### config.mk
export PLATFORM = ihp-sg13g2
export DESIGN_NAME = randomic_cellular_automata_based
export DESIGN_NICKNAME = d
export VERILOG_FILES = /design/src/rtl/rca_pkg.sv /design/src/rtl/rca_cell.sv /design/src/rtl/randomic_cellular_automata_based.sv
export SDC_FILE = /design/constraint.sdc
export NUM_CORES = 1
export LEC_CHECK = 0
export ABC_CLOCK_PERIOD_IN_PS = 1100
export BUFFER_PORTS_ARGS = -buffer_cell sg13g2_buf_2
export CAP_MARGIN = 15
export CORE_ASPECT_RATIO = 1.1
export CORE_MARGIN = 17
export CORE_UTILIZATION = 38
export DETAILED_ROUTE_END_ITERATION = 7
export SLEW_MARGIN = 20
export SYNTH_ARGS = -nofsm -noshare
export SYNTH_HDL_FRONTEND = slang
export SYNTH_SLANG_ARGS = --single-unit
### constraint.sdc
create_clock -name clk -period 1.1 [get_ports clk]
set_input_delay 0.055 -clock clk [delete_from_list [all_inputs] [get_ports clk]]
set_output_delay 0.055 -clock clk [all_outputs]
set_load 0.03 [all_outputs]
### src/rtl/rca_pkg.sv
// -----------------------------------------------------------------------------
// rca_pkg
// Shared definitions for the hybrid rule-90/150 cellular-automaton random
// generator.
//   RCA_MAX_WIDTH         widest state that the ca_next helper can handle
//   RCA_DEFAULT_WIDTH     default cell count
//   RCA_DEFAULT_RULE_MASK default per-cell rule select (only cell 0 uses rule 150)
//   RCA_ZERO_GUARD_STATE  state that replaces all-zero when the zero guard is
//                         enabled (RCA_SEED_ZERO_GUARD_EN)
//   ca_next()             computes one CA generation with null boundaries
// -----------------------------------------------------------------------------
package rca_pkg;

    localparam int RCA_MAX_WIDTH     = 64;
    localparam int RCA_DEFAULT_WIDTH = 32;

    localparam logic [RCA_MAX_WIDTH-1:0] RCA_DEFAULT_RULE_MASK = 64'd1;
    localparam logic [RCA_MAX_WIDTH-1:0] RCA_ZERO_GUARD_STATE  = 64'd1;

    // One generation: cell i takes left ^ right, plus itself when its rule bit
    // selects rule 150. Cells outside the array read as 0.
    function automatic logic [RCA_MAX_WIDTH-1:0] ca_next(
        input logic [RCA_MAX_WIDTH-1:0] state,
        input logic [RCA_MAX_WIDTH-1:0] mask,
        input int                       width
    );
        logic [RCA_MAX_WIDTH-1:0] nxt;
        logic                     lft;
        logic                     rgt;
        nxt = '0;
        for (int i = 0; i < RCA_MAX_WIDTH; i++) begin
            if (i < width) begin
                lft    = (i + 1 < width) ? state[i+1] : 1'b0;
                rgt    = (i > 0) ? state[i-1] : 1'b0;
                nxt[i] = lft ^ rgt ^ (mask[i] & state[i]);
            end
        end
        return nxt;
    endfunction

endpackage

### src/rtl/rca_cell.sv
// -----------------------------------------------------------------------------
// rca_cell
// One cell of the cellular automaton.
//   clk        rising-edge clock
//   rst        synchronous active-low load: cell takes seed_bit
//   ce         advance one generation when high
//   seed_bit   value loaded while rst is low
//   left_bit   state of the neighbour at index i+1 (0 at the boundary)
//   right_bit  state of the neighbour at index i-1 (0 at the boundary)
//   rule_bit   1 = rule 150 (include own state), 0 = rule 90
//   q          registered cell state
// -----------------------------------------------------------------------------
module rca_cell (
    input  logic clk,
    input  logic rst,
    input  logic ce,
    input  logic seed_bit,
    input  logic left_bit,
    input  logic right_bit,
    input  logic rule_bit,
    output logic q
);

    logic q_q;
    logic q_d;

    always_comb begin
        q_d = left_bit ^ right_bit ^ (rule_bit & q_q);
    end

    always_ff @(posedge clk) begin
        if (!rst) begin
            q_q <= seed_bit;
        end else if (ce) begin
            q_q <= q_d;
        end
    end

    assign q = q_q;

endmodule

### src/rtl/randomic_cellular_automata_based.sv
// -----------------------------------------------------------------------------
// randomic_cellular_automata_based
// Pseudo-random word generator built from a 1-D hybrid rule-90/150 cellular
// automaton. One generation per enabled clock; the CA state is the output.
//   clk     rising-edge clock
//   rst     synchronous active-low reset, loads seed (priority over ce)
//   ce      advance one generation per cycle when high
//   seed    initial CA state, sampled only while rst is low
//   random  current CA state (registered)
// Optional feature macro: RCA_SEED_ZERO_GUARD_EN
//   When defined, an all-zero seed loads 1 instead, and an all-zero state is
//   replaced by 1 on the next enabled edge, so the output never sticks at 0.
// -----------------------------------------------------------------------------
module randomic_cellular_automata_based
    import rca_pkg::*;
#(
    parameter int               Width    = RCA_DEFAULT_WIDTH,
    parameter logic [Width-1:0] RuleMask = {{(Width-1){1'b0}}, 1'b1}
) (
    input  logic             clk,
    input  logic             rst,
    input  logic             ce,
    input  logic [Width-1:0] seed,
    output logic [Width-1:0] random
);

    // Cell states; each bit is driven by the register inside its rca_cell.
    logic [Width-1:0] s_q;

    // Cell load control: load_n low makes every cell take load_val.
    logic             load_n;
    logic [Width-1:0] load_val;

`ifdef RCA_SEED_ZERO_GUARD_EN
    localparam logic [Width-1:0] ZeroGuard = Width'(RCA_ZERO_GUARD_STATE);

    logic s_zero;
    logic seed_zero;

    always_comb begin
        s_zero    = (s_q == '0);
        seed_zero = (seed == '0);
        // Reset always loads; while running, an enabled step out of the
        // all-zero fixed point is turned into a load of the guard state.
        load_n    = rst & ~(ce & s_zero);
        load_val  = ZeroGuard;
        if (!rst && !seed_zero) begin
            load_val = seed;
        end
    end
`else
    always_comb begin
        load_n   = rst;
        load_val = seed;
    end
`endif

    for (genvar gi = 0; gi < Width; gi++) begin : g_cell
        logic left_b;
        logic right_b;

        // Null boundary: neighbours beyond either end read as 0.
        if (gi == Width - 1) begin : g_left_edge
            assign left_b = 1'b0;
        end else begin : g_left_inner
            assign left_b = s_q[gi+1];
        end

        if (gi == 0) begin : g_right_edge
            assign right_b = 1'b0;
        end else begin : g_right_inner
            assign right_b = s_q[gi-1];
        end

        rca_cell u_cell (
            .clk       (clk),
            .rst       (load_n),
            .ce        (ce),
            .seed_bit  (load_val[gi]),
            .left_bit  (left_b),
            .right_bit (right_b),
            .rule_bit  (RuleMask[gi]),
            .q         (s_q[gi])
        );
    end

    assign random = s_q;

endmodule

### ihp-sg13g2_excerpts/config.mk
# Some lines of ihp-sg13g2/config.mk
# A value set with ?= is a default, which the design's own settings replace.
export DONT_USE_CELLS += \
sg13g2_lgcp_1 \
sg13g2_sighold \
sg13g2_slgcp_1 \
sg13g2_dfrbp_2
export IO_PLACER_V ?= Metal2
export IO_PLACER_H ?= Metal3
export CORE_MARGIN ?= 17.5
export PLACE_DENSITY ?= 0.65
export MIN_ROUTING_LAYER    ?= Metal2
export MAX_ROUTING_LAYER    ?= Metal5
### ihp-sg13g2_excerpts/tech.lef
# Some lines of ihp-sg13g2/lef/sg13g2_tech.lef
LAYER Metal2
  TYPE ROUTING ;
  DIRECTION VERTICAL ;
  PITCH 0.48 ;
  WIDTH 0.20 ;
END Metal2
LAYER Metal3
  TYPE ROUTING ;
  DIRECTION HORIZONTAL ;
  PITCH 0.42 ;
  WIDTH 0.20 ;
END Metal3
LAYER Metal4
  TYPE ROUTING ;
  DIRECTION VERTICAL ;
  PITCH 0.48 ;
  WIDTH 0.20 ;
END Metal4
LAYER Metal5
  TYPE ROUTING ;
  DIRECTION HORIZONTAL ;
  PITCH 0.42 ;
  WIDTH 0.20 ;
END Metal5
# Some lines of ihp-sg13g2/lef/sg13g2_stdcell.lef
SITE CoreSite
  CLASS CORE ;
  SIZE 0.48 BY 3.78 ;
END CoreSite
### ihp-sg13g2_excerpts/setRC.tcl
# Some lines of ihp-sg13g2/setRC.tcl
# Resistance in kohm and capacitance in pF, per um of wire. Final timing uses extracted values instead.
set_layer_rc -layer Metal2 -resistance 2.53519E-03 -capacitance 1.69121E-04
set_layer_rc -layer Metal3 -resistance 1.54329E-03 -capacitance 1.82832E-04
set_layer_rc -layer Metal4 -resistance 6.31424E-04 -capacitance 1.66454E-04
set_layer_rc -layer Metal5 -resistance 6.84051E-04 -capacitance 8.57431E-05
set_wire_rc -signal -resistance 2.07259E-03 -capacitance 1.73072E-04
set_wire_rc -clock -resistance 2.48603E-03 -capacitance 1.44812E-04
### ihp-sg13g2_excerpts/cells.lib
/* An excerpt, not the whole library; the values are those that the flow read. Cells: for some kinds
   of gate, the type with the most total area after synthesis of the first run. Some cells of the
   worst setup path after layout of the first run are included. Delay tables are given for some arcs
   of that path, cut to the rows and columns near its slews and loads. Where several tables fit an
   arc's edges, the slowest sets its delay; tables that set no delay on this path are left out.
   Other cells, attributes and tables are omitted. */
/* ihp-sg13g2/lib/sg13g2_stdcell_typ_1p20V_25C.lib */
library (sg13g2_stdcell_typ_1p20V_25C) {
  delay_model : table_lookup;
  capacitive_load_unit (1,pf);
  leakage_power_unit : "1pW";
  time_unit : "1ns";
  voltage_unit : "1V";
  nom_temperature : 25;
  nom_voltage : 1.2;
  operating_conditions (sg13g2_stdcell_typ_1p20V_25C) {
    process : 1;
    temperature : 25;
    voltage : 1.2;
  }
  lu_table_template (TIMING_DELAY_7x7ds1) {
    variable_1 : input_net_transition;
    variable_2 : total_output_net_capacitance;
  }
  cell (sg13g2_a21oi_1) {
    area : 9.072;
    pin (Y) {
      direction : "output";
      function : "!((A1*A2)+B1)";
      timing () {
        related_pin : "A2";
        timing_sense : negative_unate;
        timing_type : combinational;
        cell_fall (TIMING_DELAY_7x7ds1) {
          index_1 ("0.0186, 0.0966");
          index_2 ("0.001, 0.0234, 0.039");
          values ( \
            "0.0437264, 0.138243, 0.202253", \
            "0.0725252, 0.175583, 0.240124" \
          );
        }
      }
    }
    pin (A1) {
      direction : "input";
      capacitance : 0.00301392;
      rise_capacitance : 0.00298592;
      fall_capacitance : 0.00304192;
    }
    pin (A2) {
      direction : "input";
      capacitance : 0.00304949;
      rise_capacitance : 0.00309582;
      fall_capacitance : 0.00300316;
    }
    pin (B1) {
      direction : "input";
      capacitance : 0.00287829;
      rise_capacitance : 0.0029488;
      fall_capacitance : 0.00280779;
    }
  }
  cell (sg13g2_dfrbpq_1) {
    area : 48.9888;
    cell_leakage_power : 510.516;
    pin (Q) {
      direction : "output";
      function : "IQ";
      timing () {
        related_pin : "CLK";
        timing_sense : non_unate;
        timing_type : rising_edge;
        cell_rise (TIMING_DELAY_7x7ds1) {
          index_1 ("0.0186, 0.0966, 0.174");
          index_2 ("0.001, 0.0234, 0.039");
          values ( \
            "0.156312, 0.221556, 0.264872", \
            "0.193883, 0.259702, 0.303134", \
            "0.219552, 0.28525, 0.328671" \
          );
        }
      }
    }
    pin (CLK) {
      direction : "input";
      capacitance : 0.00276968;
      rise_capacitance : 0.00296935;
      fall_capacitance : 0.00253673;
    }
    pin (D) {
      direction : "input";
      capacitance : 0.00141962;
      rise_capacitance : 0.00140953;
      fall_capacitance : 0.00142972;
    }
    pin (RESET_B) {
      direction : "input";
      capacitance : 0.00508666;
      rise_capacitance : 0.00509659;
      fall_capacitance : 0.00507838;
    }
    ff (IQ,IQN) {
      clear : "RESET_B'";
      clocked_on : "CLK";
      next_state : "D";
    }
  }
  cell (sg13g2_mux2_1) {
    area : 18.144;
    cell_leakage_power : 246.339;
    pin (X) {
      direction : "output";
      function : "(!S*A0)+(S*A1)";
      timing () {
        related_pin : "A1";
        timing_sense : positive_unate;
        timing_type : combinational;
        cell_fall (TIMING_DELAY_7x7ds1) {
          index_1 ("0.0186, 0.0966");
          index_2 ("0.001, 0.0234");
          values ( \
            "0.0969935, 0.171768", \
            "0.128675, 0.204437" \
          );
        }
      }
    }
    pin (A0) {
      direction : "input";
      capacitance : 0.00278055;
      rise_capacitance : 0.00282301;
      fall_capacitance : 0.00273808;
    }
    pin (A1) {
      direction : "input";
      capacitance : 0.00288461;
      rise_capacitance : 0.0029269;
      fall_capacitance : 0.00284232;
    }
    pin (S) {
      direction : "input";
      capacitance : 0.00505031;
      rise_capacitance : 0.00509659;
      fall_capacitance : 0.00500403;
    }
  }
  cell (sg13g2_xnor2_1) {
    area : 14.5152;
    cell_leakage_power : 194.767;
    pin (Y) {
      direction : "output";
      function : "!(A^B)";
      timing () {
        related_pin : "A";
        timing_sense : positive_unate;
        timing_type : combinational;
        when : "B";
        cell_rise (TIMING_DELAY_7x7ds1) {
          index_1 ("0.0966, 0.174, 0.3294");
          index_2 ("0.001, 0.0234, 0.039");
          values ( \
            "0.10391, 0.172873, 0.216345", \
            "0.125105, 0.195179, 0.238819", \
            "0.155739, 0.228027, 0.271689" \
          );
        }
      }
    }
    pin (A) {
      direction : "input";
      capacitance : 0.00562179;
      rise_capacitance : 0.00565498;
      fall_capacitance : 0.0055886;
    }
    pin (B) {
      direction : "input";
      capacitance : 0.00508831;
      rise_capacitance : 0.00510961;
      fall_capacitance : 0.00506701;
    }
  }
}
# Yosys cells after proc, flatten, opt, wreduce, memory -nomap -nowiden

Index checks and enable logic that the tools add are counted.

$add $sub $neg: 0
Div/mod/pow operators: 0
Bitwise operators: 31
Reductions and logical operators: 0
Equal/unequal tests: 1
Muxes and demuxes: 64
$lt $le $gt $ge: 0
Multipliers: 0
Shifts and indexed selects: 0

Operators with widths:

| operator             | number |
|---|---|
| $mux W1              | 64 |
| $xor A1 B1 Y1        | 31 |
| $ne A2 B1 Y1 const B | 1 |

Memory bits (read-only): 0
Memories kept: 0
Memory bits (writable): 0
Input bits: 35
Output and inout port bits: 32
Logic and storage cells: 128
Latch bits: 0
Flip-flop bits (word level): 32

# Depth between registers and ports, before layout

Gate-level depths: netlist of the first run.

Depth after elaboration: 3
Depth in mapped cells: 5
Mapped depth without buffers: 3

# By module

A second synthesis of the first run with hierarchy kept.

Cell total of the unflattened synthesis: 386
Area total of the unflattened synthesis: 5,122.7 um^2

Modules (own cells, without submodules):

| module                           | cells each | seq. area each (um^2) | times used | area an instance (um^2) |
|---|---|---|---|---|
| rca_cell                         | 11         | 49.0                  | 32         | 152.4 |
| randomic_cellular_automata_based | 34         | 0.0                   | 1          | 246.8 |

# Worst setup path after synthesis of the first run

Ideal clock, no wire load.

Path kind: reg2reg
Start: register g_cell[18].u_cell.q_q
End: register g_cell[19].u_cell.q_q
Buffers on the path: 0
Period minus slack after synthesis: 0.607 ns
Arrival: 0.485 ns
Library setup time: 0.122 ns
Cell stages (with the launch flop): 4
Data required time: 0.978 ns
Setup slack: 0.493 ns
Cells stage by stage: dfrbpq_1 -> xnor2_1 -> a21oi_1 -> mux2_1

Cells in the longest elaborated chain, start to end: 3

Ends and longest elaborated chain:

| item                     | RTL line       | text |
|---|---|---|
| start: declaration       | rca_cell.sv:24 | `logic q_q;` |
| start signal: assignment | rca_cell.sv:33 | `q_q <= seed_bit;` |
| start signal: assignment | rca_cell.sv:35 | `q_q <= q_d;` |
| $xor A1 B1 Y1            | rca_cell.sv:28 | `q_d = left_bit ^ right_bit ^ (rule_bit & q_q);` |
| $mux W1                  | rca_cell.sv:34 | `end else if (ce) begin` |
| $mux W1                  | rca_cell.sv:32 | `if (!rst) begin` |
| end signal: assignment   | rca_cell.sv:33 |  |
| end signal: assignment   | rca_cell.sv:35 |  |
| end: declaration         | rca_cell.sv:24 |  |

Every way passes these cells. The select of a mux whose other input is x is not followed.
A chain may end at the register's enable or synchronous reset.

# Worst setup path in the final report of the first run

Start: register g_cell[7].u_cell.q_q
End: register g_cell[8].u_cell.q_q

Cells in the longest elaborated chain, start to end: 3

Ends and longest elaborated chain:

| item                     | RTL line |
|---|---|
| start: declaration       | rca_cell.sv:24 |
| start signal: assignment | rca_cell.sv:33 |
| start signal: assignment | rca_cell.sv:35 |
| $xor A1 B1 Y1            | rca_cell.sv:28 |
| $mux W1                  | rca_cell.sv:34 |
| $mux W1                  | rca_cell.sv:32 |
| end signal: assignment   | rca_cell.sv:33 |
| end signal: assignment   | rca_cell.sv:35 |
| end: declaration         | rca_cell.sv:24 |

Every way passes these cells. The select of a mux whose other input is x is not followed.

# Cells and area after synthesis of the first run, for the excerpt's cell types

Cells by type:

| library cell     | number | total area (um^2) |
|---|---|---|
| dfrbpq_1         | 32     | 1,567.6 |
| mux2_1           | 30     | 544.3 |
| xnor2_1          | 30     | 435.5 |
| a21oi_1          | 33     | 299.4 |
| other types (10) | 79     | 923.5 |
| all cells        | 204    | 3,770.3 |

# Cell delays on the worst setup path of the routed design of the first run

With extracted wires. A load is pins plus wire; the timer also models wire resistance, so a delay can differ from the table's value at that load.

Path kind: reg2reg
Launch clock arrival: 0.2225 ns

Arcs:

| library cell | timing arc | transitions  | wire delay to the input (ns) | input slew (ns) | fanout | load (pF) | arc delay (ns) |
|---|---|---|---|---|---|---|---|
| dfrbpq_1     | CLK -> Q   | rise -> rise | 0.0000                       | 0.0389          | 4      | 0.0307    | 0.2514 |
| xnor2_1      | A -> Y     | rise -> rise | 0.0003                       | 0.1299          | 1      | 0.0054    | 0.1265 |
| a21oi_1      | A2 -> Y    | rise -> fall | 0.0000                       | 0.0845          | 1      | 0.0053    | 0.0874 |
| mux2_1       | A1 -> X    | fall -> fall | 0.0000                       | 0.0624          | 1      | 0.0022    | 0.1187 |

Arrival: 0.8069 ns
Data required time: 1.2107 ns
Setup slack: 0.4038 ns

==> results.toml, run 1 <==
[status]
outcome = "completed"

[global_route]
antenna_found_initial = 0
grt_max_degree = 9
track_usage_pct = 5.12
gr-total-overflow = 0
grt_pass1_wl_um = 9820
grt_pass1_vias = 1525

[final_layout]
final_area_um2 = 4430
fin_nets = 329
fin_util_pct = 45.9
drive_gt1_share_pct = 37.0
fillers = 592
diodes = 0
area_growth_pct = 17.6
largest_reg_flops = 32
regArea_um2 = 1570
multiInputGateArea_um2 = 1640

[cts]
postCtsSetupRepairBufs = 0
cts_tree = "done"
cts_max_level = 3
numCtsBuffers = 9
cts_buffer_depth = 2
cts_resized = 0
cts-root-buf = "buf_4"
clk_pin_slew_ns = 0.04
numClockSinks = 32
clk_latency_ns = 0.22

[critical_path]
cp_data_required_time_ns = 1.21
crit_chain = "xnor2_1 -> a21oi_1 -> mux2_1"
cp-start-kind = "register"
path_delay_family = "flip-flops"
cp_slowest_cell = "dfrbpq_1"
cp-end-kind = "register"
rr_worst_depth = 3
worstSetupPathType = "register to register"
timing.reg2reg.setup_slack_ns = 0.40
cp_max_fo = 4
startpoint = "g_cell[7].u_cell.q"
critPathArrivalTime_ns = 0.81
r2r_end = "g_cell[8].u_cell.q"
cp_slowest_stage_delay_ns = 0.25
reg2reg_from = "g_cell[7].u_cell.q"
critical_path_buf_inv_count = 0

[synthesis]
netlist_area_um2 = 3770
syn_inst = 204
yosysMostFrequentCell = "a21oi_1"
synthTopCellsByArea = "dfrbpq_1 42%, mux2_1 14%, xnor2_1 12%, nor2_2 8.1%, a21oi_1 7.9%"
synth_top_area_share_pct = 41.6
yosys.cell_types.count = 14
synthFlopType = "dfrbpq_1"
yosysTopAreaCell = "dfrbpq_1"
ys_seq_elements = 32
ys_seq_area_share_pct = 41.6
avgSynthCellArea_um2 = 18.5
yosys-top-cells-count = "33 x a21oi_1, 32 x buf_1, 32 x dfrbpq_1, 30 x mux2_1, 30 x xnor2_1"
ys_warn_count = 1

[run]
drv_cap = 0

[route]
drt-initial-drc-count = 42
wirelength_um = 6400
ant_nets = 0
metal3_wirelength_um = 2600
remaining_drc_errors = 0
wl_metal4_um = 43
via_per_inst = 4.65
drt_pass1_iterations = 4
wl_per_cell_um = 21.9
metal2Wirelength_um = 3760
via_count = 1357

[floorplanning]
dieArea_um2 = 17900
design.portCount = 67
tap_cells = 0
core-area_um2 = 9650
num_rows = 27
die_height_um = 138
die_w_um = 129
initial_utilization_pct = 39.1

[placement]
gp_congestion = 0.487
dpl_cell_area_um2 = 4190
numPortBuffers = 66
dp_hpwl_um = 5170

[sta]
whs_ns = 0.0218
final.setup.tns_ns = 0
max_clock_freq_ghz = 1.44
setup_viol = 0
fin_skew_ns = 0.00295
fin_crit_sh_pct = 63.3
fin_crit_ns = 0.696
final_hold_viol_count = 0
drv_fanout = 0
slew_viol_final = 0
worst_slew_pin_slew_ns = 0.245
slew_headroom_pct = 90.2
rsz0062_at_grt = "false"

[worst_hold_path]
hold_depth = 2
min_to = "g_cell[26].u_cell.q"
worstHoldStart = "seed[26]"
hold_path.class = "primary input to register"

[power]
p_leak_nw = 350
power.density_nw_per_um2 = 747
vdd.ir_drop.worst_uv = 3750
worst reg2reg max path, delay by kind of cell (launching register included):
family | cells | stage delay [ns]
muxes | 1 | 0.12
DFF | 1 | 0.25
xor gates and xnor gates | 1 | 0.13
AOI/OAI and AO/OA | 1 | 0.09
stage by stage:
stage,instances,setup WS (ns),total power [mW]
6_report,292,0.404,3.31
5_1_grt,292,0.364,3.48
4_1_cts,287,0.397,3.35
3_5_place_dp,276,0.341,2.75
3_3_place_gp,276,0.353,2.74
2_1_floorplan,235,0.493,2.59
layout by cell type (no fill, tap or decap), drive strengths merged:
| cell | instances |
|---|---|
| xnor2 | 30 |
| xor2 | 1 |
| buf | 93 |
| dlygate4sd3 | 7 |
| nor2b | 1 |
| nand2 | 1 |
| nor2 | 32 |
| a21oi | 33 |
| mux2 | 30 |
| tiehi | 32 |
| dfrbpq | 32 |
cell families after synthesis:
| group | after synthesis | share of synthesized area [%] |
|---|---|---|
| multiplexers | 30 | 14.4 |
| AND/OR/NAND/NOR | 34 | 9.29 |
| other | 1 | 0.192 |
| flip-flops | 32 | 41.6 |
| buffers and inverters | 43 | 14.6 |
| XOR/XNOR | 31 | 11.9 |
| AO/OA/AOI/OAI | 33 | 7.94 |
power breakdown:
group | internal, mW | total [mW] | switching [mW]
registers | 1.76 | 1.92 | 0.161
logic | 0.412 | 0.809 | 0.397
clock network | 0.299 | 0.576 | 0.278
total | 2.47 | 3.31 | 0.836
how the worst max path moves through the flow:
| stage | endpoint | cells after the start | slack, ns |
|---|---|---|---|
| after floorplan | g_cell[19].u_cell.q | 3 | 0.49 |
| after global placement | g_cell[16].u_cell.q | 3 | 0.35 |
| after detailed placement | g_cell[24].u_cell.q | 6 | 0.34 |
| after CTS | random[15] | 1 | 0.40 |
| after global routing | random[7] | 1 | 0.36 |
| final | g_cell[8].u_cell.q | 3 | 0.40 |
what timing repair did:
| action | 4_1_cts | 5_1_grt |
|---|---|---|
| hold endpoints to repair | 2 | 5 |
| hold buffers | 2 | 5 |
| setup endpoints to repair | 0 | 0 |
per-layer routing:
metal   part of all wire [%]  GRT usage (%)  vias to the layer above
Metal1                     -              -                      814
Metal3                    41           7.73                       15
Metal4                  0.67              0                        0
Metal5                     0              0                        -
Metal2                    59           13.3                      528
cell type report:
class	count	share of cell area [%]
multi-input cells	128	37.1
clock buffers	9	2.95
flip-flops and latches	32	35.4
repair buffers	91	19.4
tie cells	32	5.24
Note: power is estimated with default switching activity, not from simulation.
==> inputs of run 2 (changes only) <==
--- a/config.mk
+++ b/config.mk
@@ -5,7 +5,7 @@
 export SDC_FILE = /design/constraint.sdc
 export NUM_CORES = 1
 export LEC_CHECK = 0
-export ABC_CLOCK_PERIOD_IN_PS = 1100
+export ABC_CLOCK_PERIOD_IN_PS = 800
 export BUFFER_PORTS_ARGS = -buffer_cell sg13g2_buf_2
 export CAP_MARGIN = 15
 export CORE_ASPECT_RATIO = 1.1
==> constraint.sdc (replaced) <==
create_clock -name clk -period 0.8 [get_ports clk]
set_input_delay 0.04 -clock clk [delete_from_list [all_inputs] [get_ports clk]]
set_output_delay 0.04 -clock clk [all_outputs]
set_load 0.03 [all_outputs]
==> results.toml, run 2 (same netlist as run 1, synthesis figures left out) <==
[route]
remaining_drc_errors = 0
via_per_inst = 4.72
wirelength_um = 6680
drt-initial-drc-count = 26
drt_pass1_iterations = 4
wl_per_cell_um = 21.5
ant_nets = 0
via_count = 1468

[power]
power_frac_seq_pct = 56.9
power.density_nw_per_um2 = 950
p_comb_share_pct = 26.1
swShare_pct = 25.0
power_mw = 4.65
intPower_mw = 3.49
p_leak_nw = 332
power.share.clock_pct = 16.9
vdd.ir_drop.worst_uv = 3850
p_switching_mw = 1.16

[sta]
fin_crit_sh_pct = 87.2
slew_headroom_pct = 93.1
slew_viol_final = 0
final.setup.tns_ns = 0
fin_skew_ns = 0.00512
drv_fanout = 0
worst_slew_pin_slew_ns = 0.174
setup_viol = 0
rsz0062_at_grt = "false"
max_clock_freq_ghz = 1.43
final_hold_viol_count = 0
fin_crit_ns = 0.698

[final_layout]
layout_common_cells = "69 x buf_2, 33 x a21oi_1, 32 x dfrbpq_1, 32 x tiehi"
drive_gt1_share_pct = 36.7
largest_reg_flops = 32
area_growth_pct = 29.7
final_common_cell = "buf_2"
fin_nets = 348
diodes = 0

[global_route]
grt_max_degree = 9
grt_pass1_vias = 1502
grt_pass1_wl_um = 10000
gr-total-overflow = 0
antenna_found_initial = 0
track_usage_pct = 5.17

[floorplanning]
die_height_um = 138
tap_cells = 0
design.portCount = 67
die_w_um = 129
core-area_um2 = 9650
initial_utilization_pct = 39.1
num_rows = 27
dieArea_um2 = 17900

[run]
drv_cap = 0

[placement]
gp_congestion = 0.483
dp_hpwl_um = 5060
numPortBuffers = 66

[cts]
cts_max_level = 3
clk_latency_ns = 0.22
cts_buffer_depth = 2
postCtsSetupRepairBufs = 0
holdBufCountCts = 13
cts-root-buf = "buf_4"
clk_pin_slew_ns = 0.04
cts_tree = "done"
numCtsBuffers = 9
cts_resized = 0
numClockSinks = 32

[critical_path]
critPathArrivalTime_ns = 0.80
cp_data_required_time_ns = 0.91
cp-start-kind = "register"
cp_max_fo = 4
cp-end-kind = "register"
worstSetupPathType = "register to register"

[worst_hold_path]
hold_path.class = "primary input to register"

[status]
outcome = "completed"
==> run 2: power groups by stage <==
stage / Clock [mW] / Sequential [mW] / Combinational [mW]
4_1_cts: 0.824 / 2.65 / 1.18
2_1_floorplan: 0 / 2.60 / 0.952
5_1_grt: 0.902 / 2.68 / 1.32
3_3_place_gp: 0 / 2.67 / 1.12
6_report: 0.787 / 2.65 / 1.21
3_5_place_dp: 0 / 2.67 / 1.14
==> run 2: cell type report <==
type	count	area, um^2
Timing Repair Buffer	110	1320
Tie cell	32	232
Clock buffer	9	131
Fill cell	563	4760
Multi-Input combinational cell	128	1640
Sequential cell	32	1570
==> run 2: final timing paths <==
check                      start                   to  slack (ns)  depth (start not counted)
max          g_cell[15].u_cell.q  g_cell[16].u_cell.q        0.10                          3
min                     seed[13]  g_cell[13].u_cell.q        0.02                          2
max reg2reg  g_cell[15].u_cell.q  g_cell[16].u_cell.q        0.10                          3
min reg2reg   g_cell[0].u_cell.q   g_cell[0].u_cell.q        0.39                          2
==> run 2: worst max-delay path, cell delays in order, from the launching register on <==
cell      delay, ns
dfrbpq_1       0.26
xnor2_1        0.13
a21oi_1        0.08
mux2_1         0.11
==> run 2: through the flow <==
| step | cell area (um^2) | setup WS (ns) | hold WS (ns) | utilization (%) | cells |
|---|---|---|---|---|---|
| after floorplan | 4000 | 0.193 | 0.147 | - | 235 |
| after global placement | 4290 | 0.0677 | 0.211 | 44.4 | 273 |
| after detailed placement | 4290 | 0.0581 | 0.214 | 44.4 | 273 |
| after CTS | 4630 | 0.0930 | 0.000124 | 48.0 | 295 |
| after global routing | 4890 | 0.0645 | 0.00189 | 50.7 | 311 |
| final | 4890 | 0.102 | 0.0186 | 50.7 | 311 |
==> run 2: per-layer routing <==
layer	vias to the layer above	GRT usage [%]	routed length, um
Metal5	-	0	0
Metal4	0	0	44
Metal3	8	7.49	2620
Metal2	608	13.8	4020
Metal1	852	-	-
==> inputs of run 3 (changes only) <==
--- a/config.mk
+++ b/config.mk
@@ -10,8 +10,9 @@
 export CAP_MARGIN = 15
 export CORE_ASPECT_RATIO = 1.1
 export CORE_MARGIN = 17
-export CORE_UTILIZATION = 38
+export CORE_UTILIZATION = 53
 export DETAILED_ROUTE_END_ITERATION = 7
+export PLACE_DENSITY = 0.81
 export SLEW_MARGIN = 20
 export SYNTH_ARGS = -nofsm -noshare
 export SYNTH_HDL_FRONTEND = slang
==> results.toml, run 3 (same netlist as run 1, synthesis figures left out) <==
[cts]
cts_tree = "done"
clk_latency_ns = 0.21
numCtsBuffers = 9
holdBufCountCts = 1
postCtsSetupRepairBufs = 0
cts_resized = 0
numClockSinks = 32
cts_buffer_depth = 2
clk_pin_slew_ns = 0.04
cts-root-buf = "buf_4"
cts_max_level = 3

[sta]
fin_crit_sh_pct = 88.2
setup_viol = 0
rsz0062_at_grt = "false"
final_hold_viol_count = 0
final.setup.tns_ns = 0
fin_skew_ns = 0.00270
worst_slew_pin_slew_ns = 0.189
drv_fanout = 0
slew_viol_final = 0
max_clock_freq_ghz = 1.42
fin_crit_ns = 0.705
slew_headroom_pct = 92.4
whs_ns = 0.00665

[placement]
dp.cells = 273
gp_congestion = 0.495
dp_hpwl_um = 5030
numPortBuffers = 66

[route]
wl_metal4_um = 141
drt_pass1_iterations = 4
metal2Wirelength_um = 3620
remaining_drc_errors = 0
metal3_wirelength_um = 2450
via_count = 1372
via_per_inst = 4.85
ant_nets = 0
drt-initial-drc-count = 66
wirelength_um = 6210
wl_per_cell_um = 21.9

[critical_path]
cp-start-kind = "register"
worstSetupPathType = "register to register"
critPathArrivalTime_ns = 0.80
cp_max_fo = 4
cp_data_required_time_ns = 0.89
cp-end-kind = "register"

[final_layout]
fillers = 335
final_common_cell = "buf_2"
drive_gt1_share_pct = 37.8
largest_reg_flops = 32
area_growth_pct = 14.7
final_cells = 283
fin_nets = 320
diodes = 0
layout_common_cells = "68 x buf_2, 33 x a21oi_1, 32 x dfrbpq_1, 32 x tiehi"

[floorplanning]
initial_utilization_pct = 56.9
die_height_um = 122
num_rows = 22
dieArea_um2 = 14000
tap_cells = 0
die_w_um = 114
core-area_um2 = 6630
design.portCount = 67

[power]
p_leak_nw = 172
vdd.ir_drop.worst_uv = 7660
power.density_nw_per_um2 = 1040

[global_route]
grt_pass1_wl_um = 9600
grt_max_degree = 9
grt-busiest-layer = "Metal2"
gr-total-overflow = 0
track_usage_pct = 6.16
grt_pass1_vias = 1515
antenna_found_initial = 0
grt.metal3_usage_pct = 8.94
grt_use_metal4_pct = 0
grt_use_metal2_pct = 16.3

[worst_hold_path]
hold_path.class = "primary input to register"

[run]
drv_cap = 0

[status]
outcome = "completed"
[run 3: where the power goes]
part           internal (mW)  switching [mW]
Combinational          0.551           0.555
Clock                  0.410           0.351
Sequential              2.42           0.219
[run 3: area by class of cell]
class / instances / area (um^2) / area share, %
clock buffers: 9 / 131 / 3.02
multi-input cells: 128 / 1640 / 38.0
flip-flops and latches: 32 / 1570 / 36.2
tie cells: 32 / 232 / 5.37
repair buffers: 82 / 751 / 17.4
[run 3: final timing paths]
kind                             from                  end  slack (ns)  cells past startpoint
setup / recovery  g_cell[24].u_cell.q  g_cell[23].u_cell.q        0.09                      3
hold / removal               seed[31]  g_cell[31].u_cell.q       0.007                      3
setup reg to reg  g_cell[24].u_cell.q  g_cell[23].u_cell.q        0.09                      3
hold reg to reg    g_cell[0].u_cell.q   g_cell[0].u_cell.q        0.39                      2
[run 3: critical path, cell delays in order, from the launching register on]
cell and delay (ns):
dfrbpq_1 0.25, xnor2_1 0.12, a21oi_1 0.09, mux2_1 0.13
[run 3: metrics by stage]
step	cell area (um^2)	total power, mW	setup WS [ns]	util (%)
floorplan	4000	3.56	0.193	-
global placement	4180	3.74	0.101	63.1
detailed placement	4180	3.78	0.0813	63.1
CTS	4330	4.56	0.0878	65.3
global route	4330	4.72	0.0429	65.3
finish	4330	4.51	0.0946	65.3
[run 3: metal layers]
layer	vias to the layer above	share of wire [%]
Metal1	799	-
Metal2	546	58
Metal3	27	39
Metal4	0	2.3
Metal5	-	0
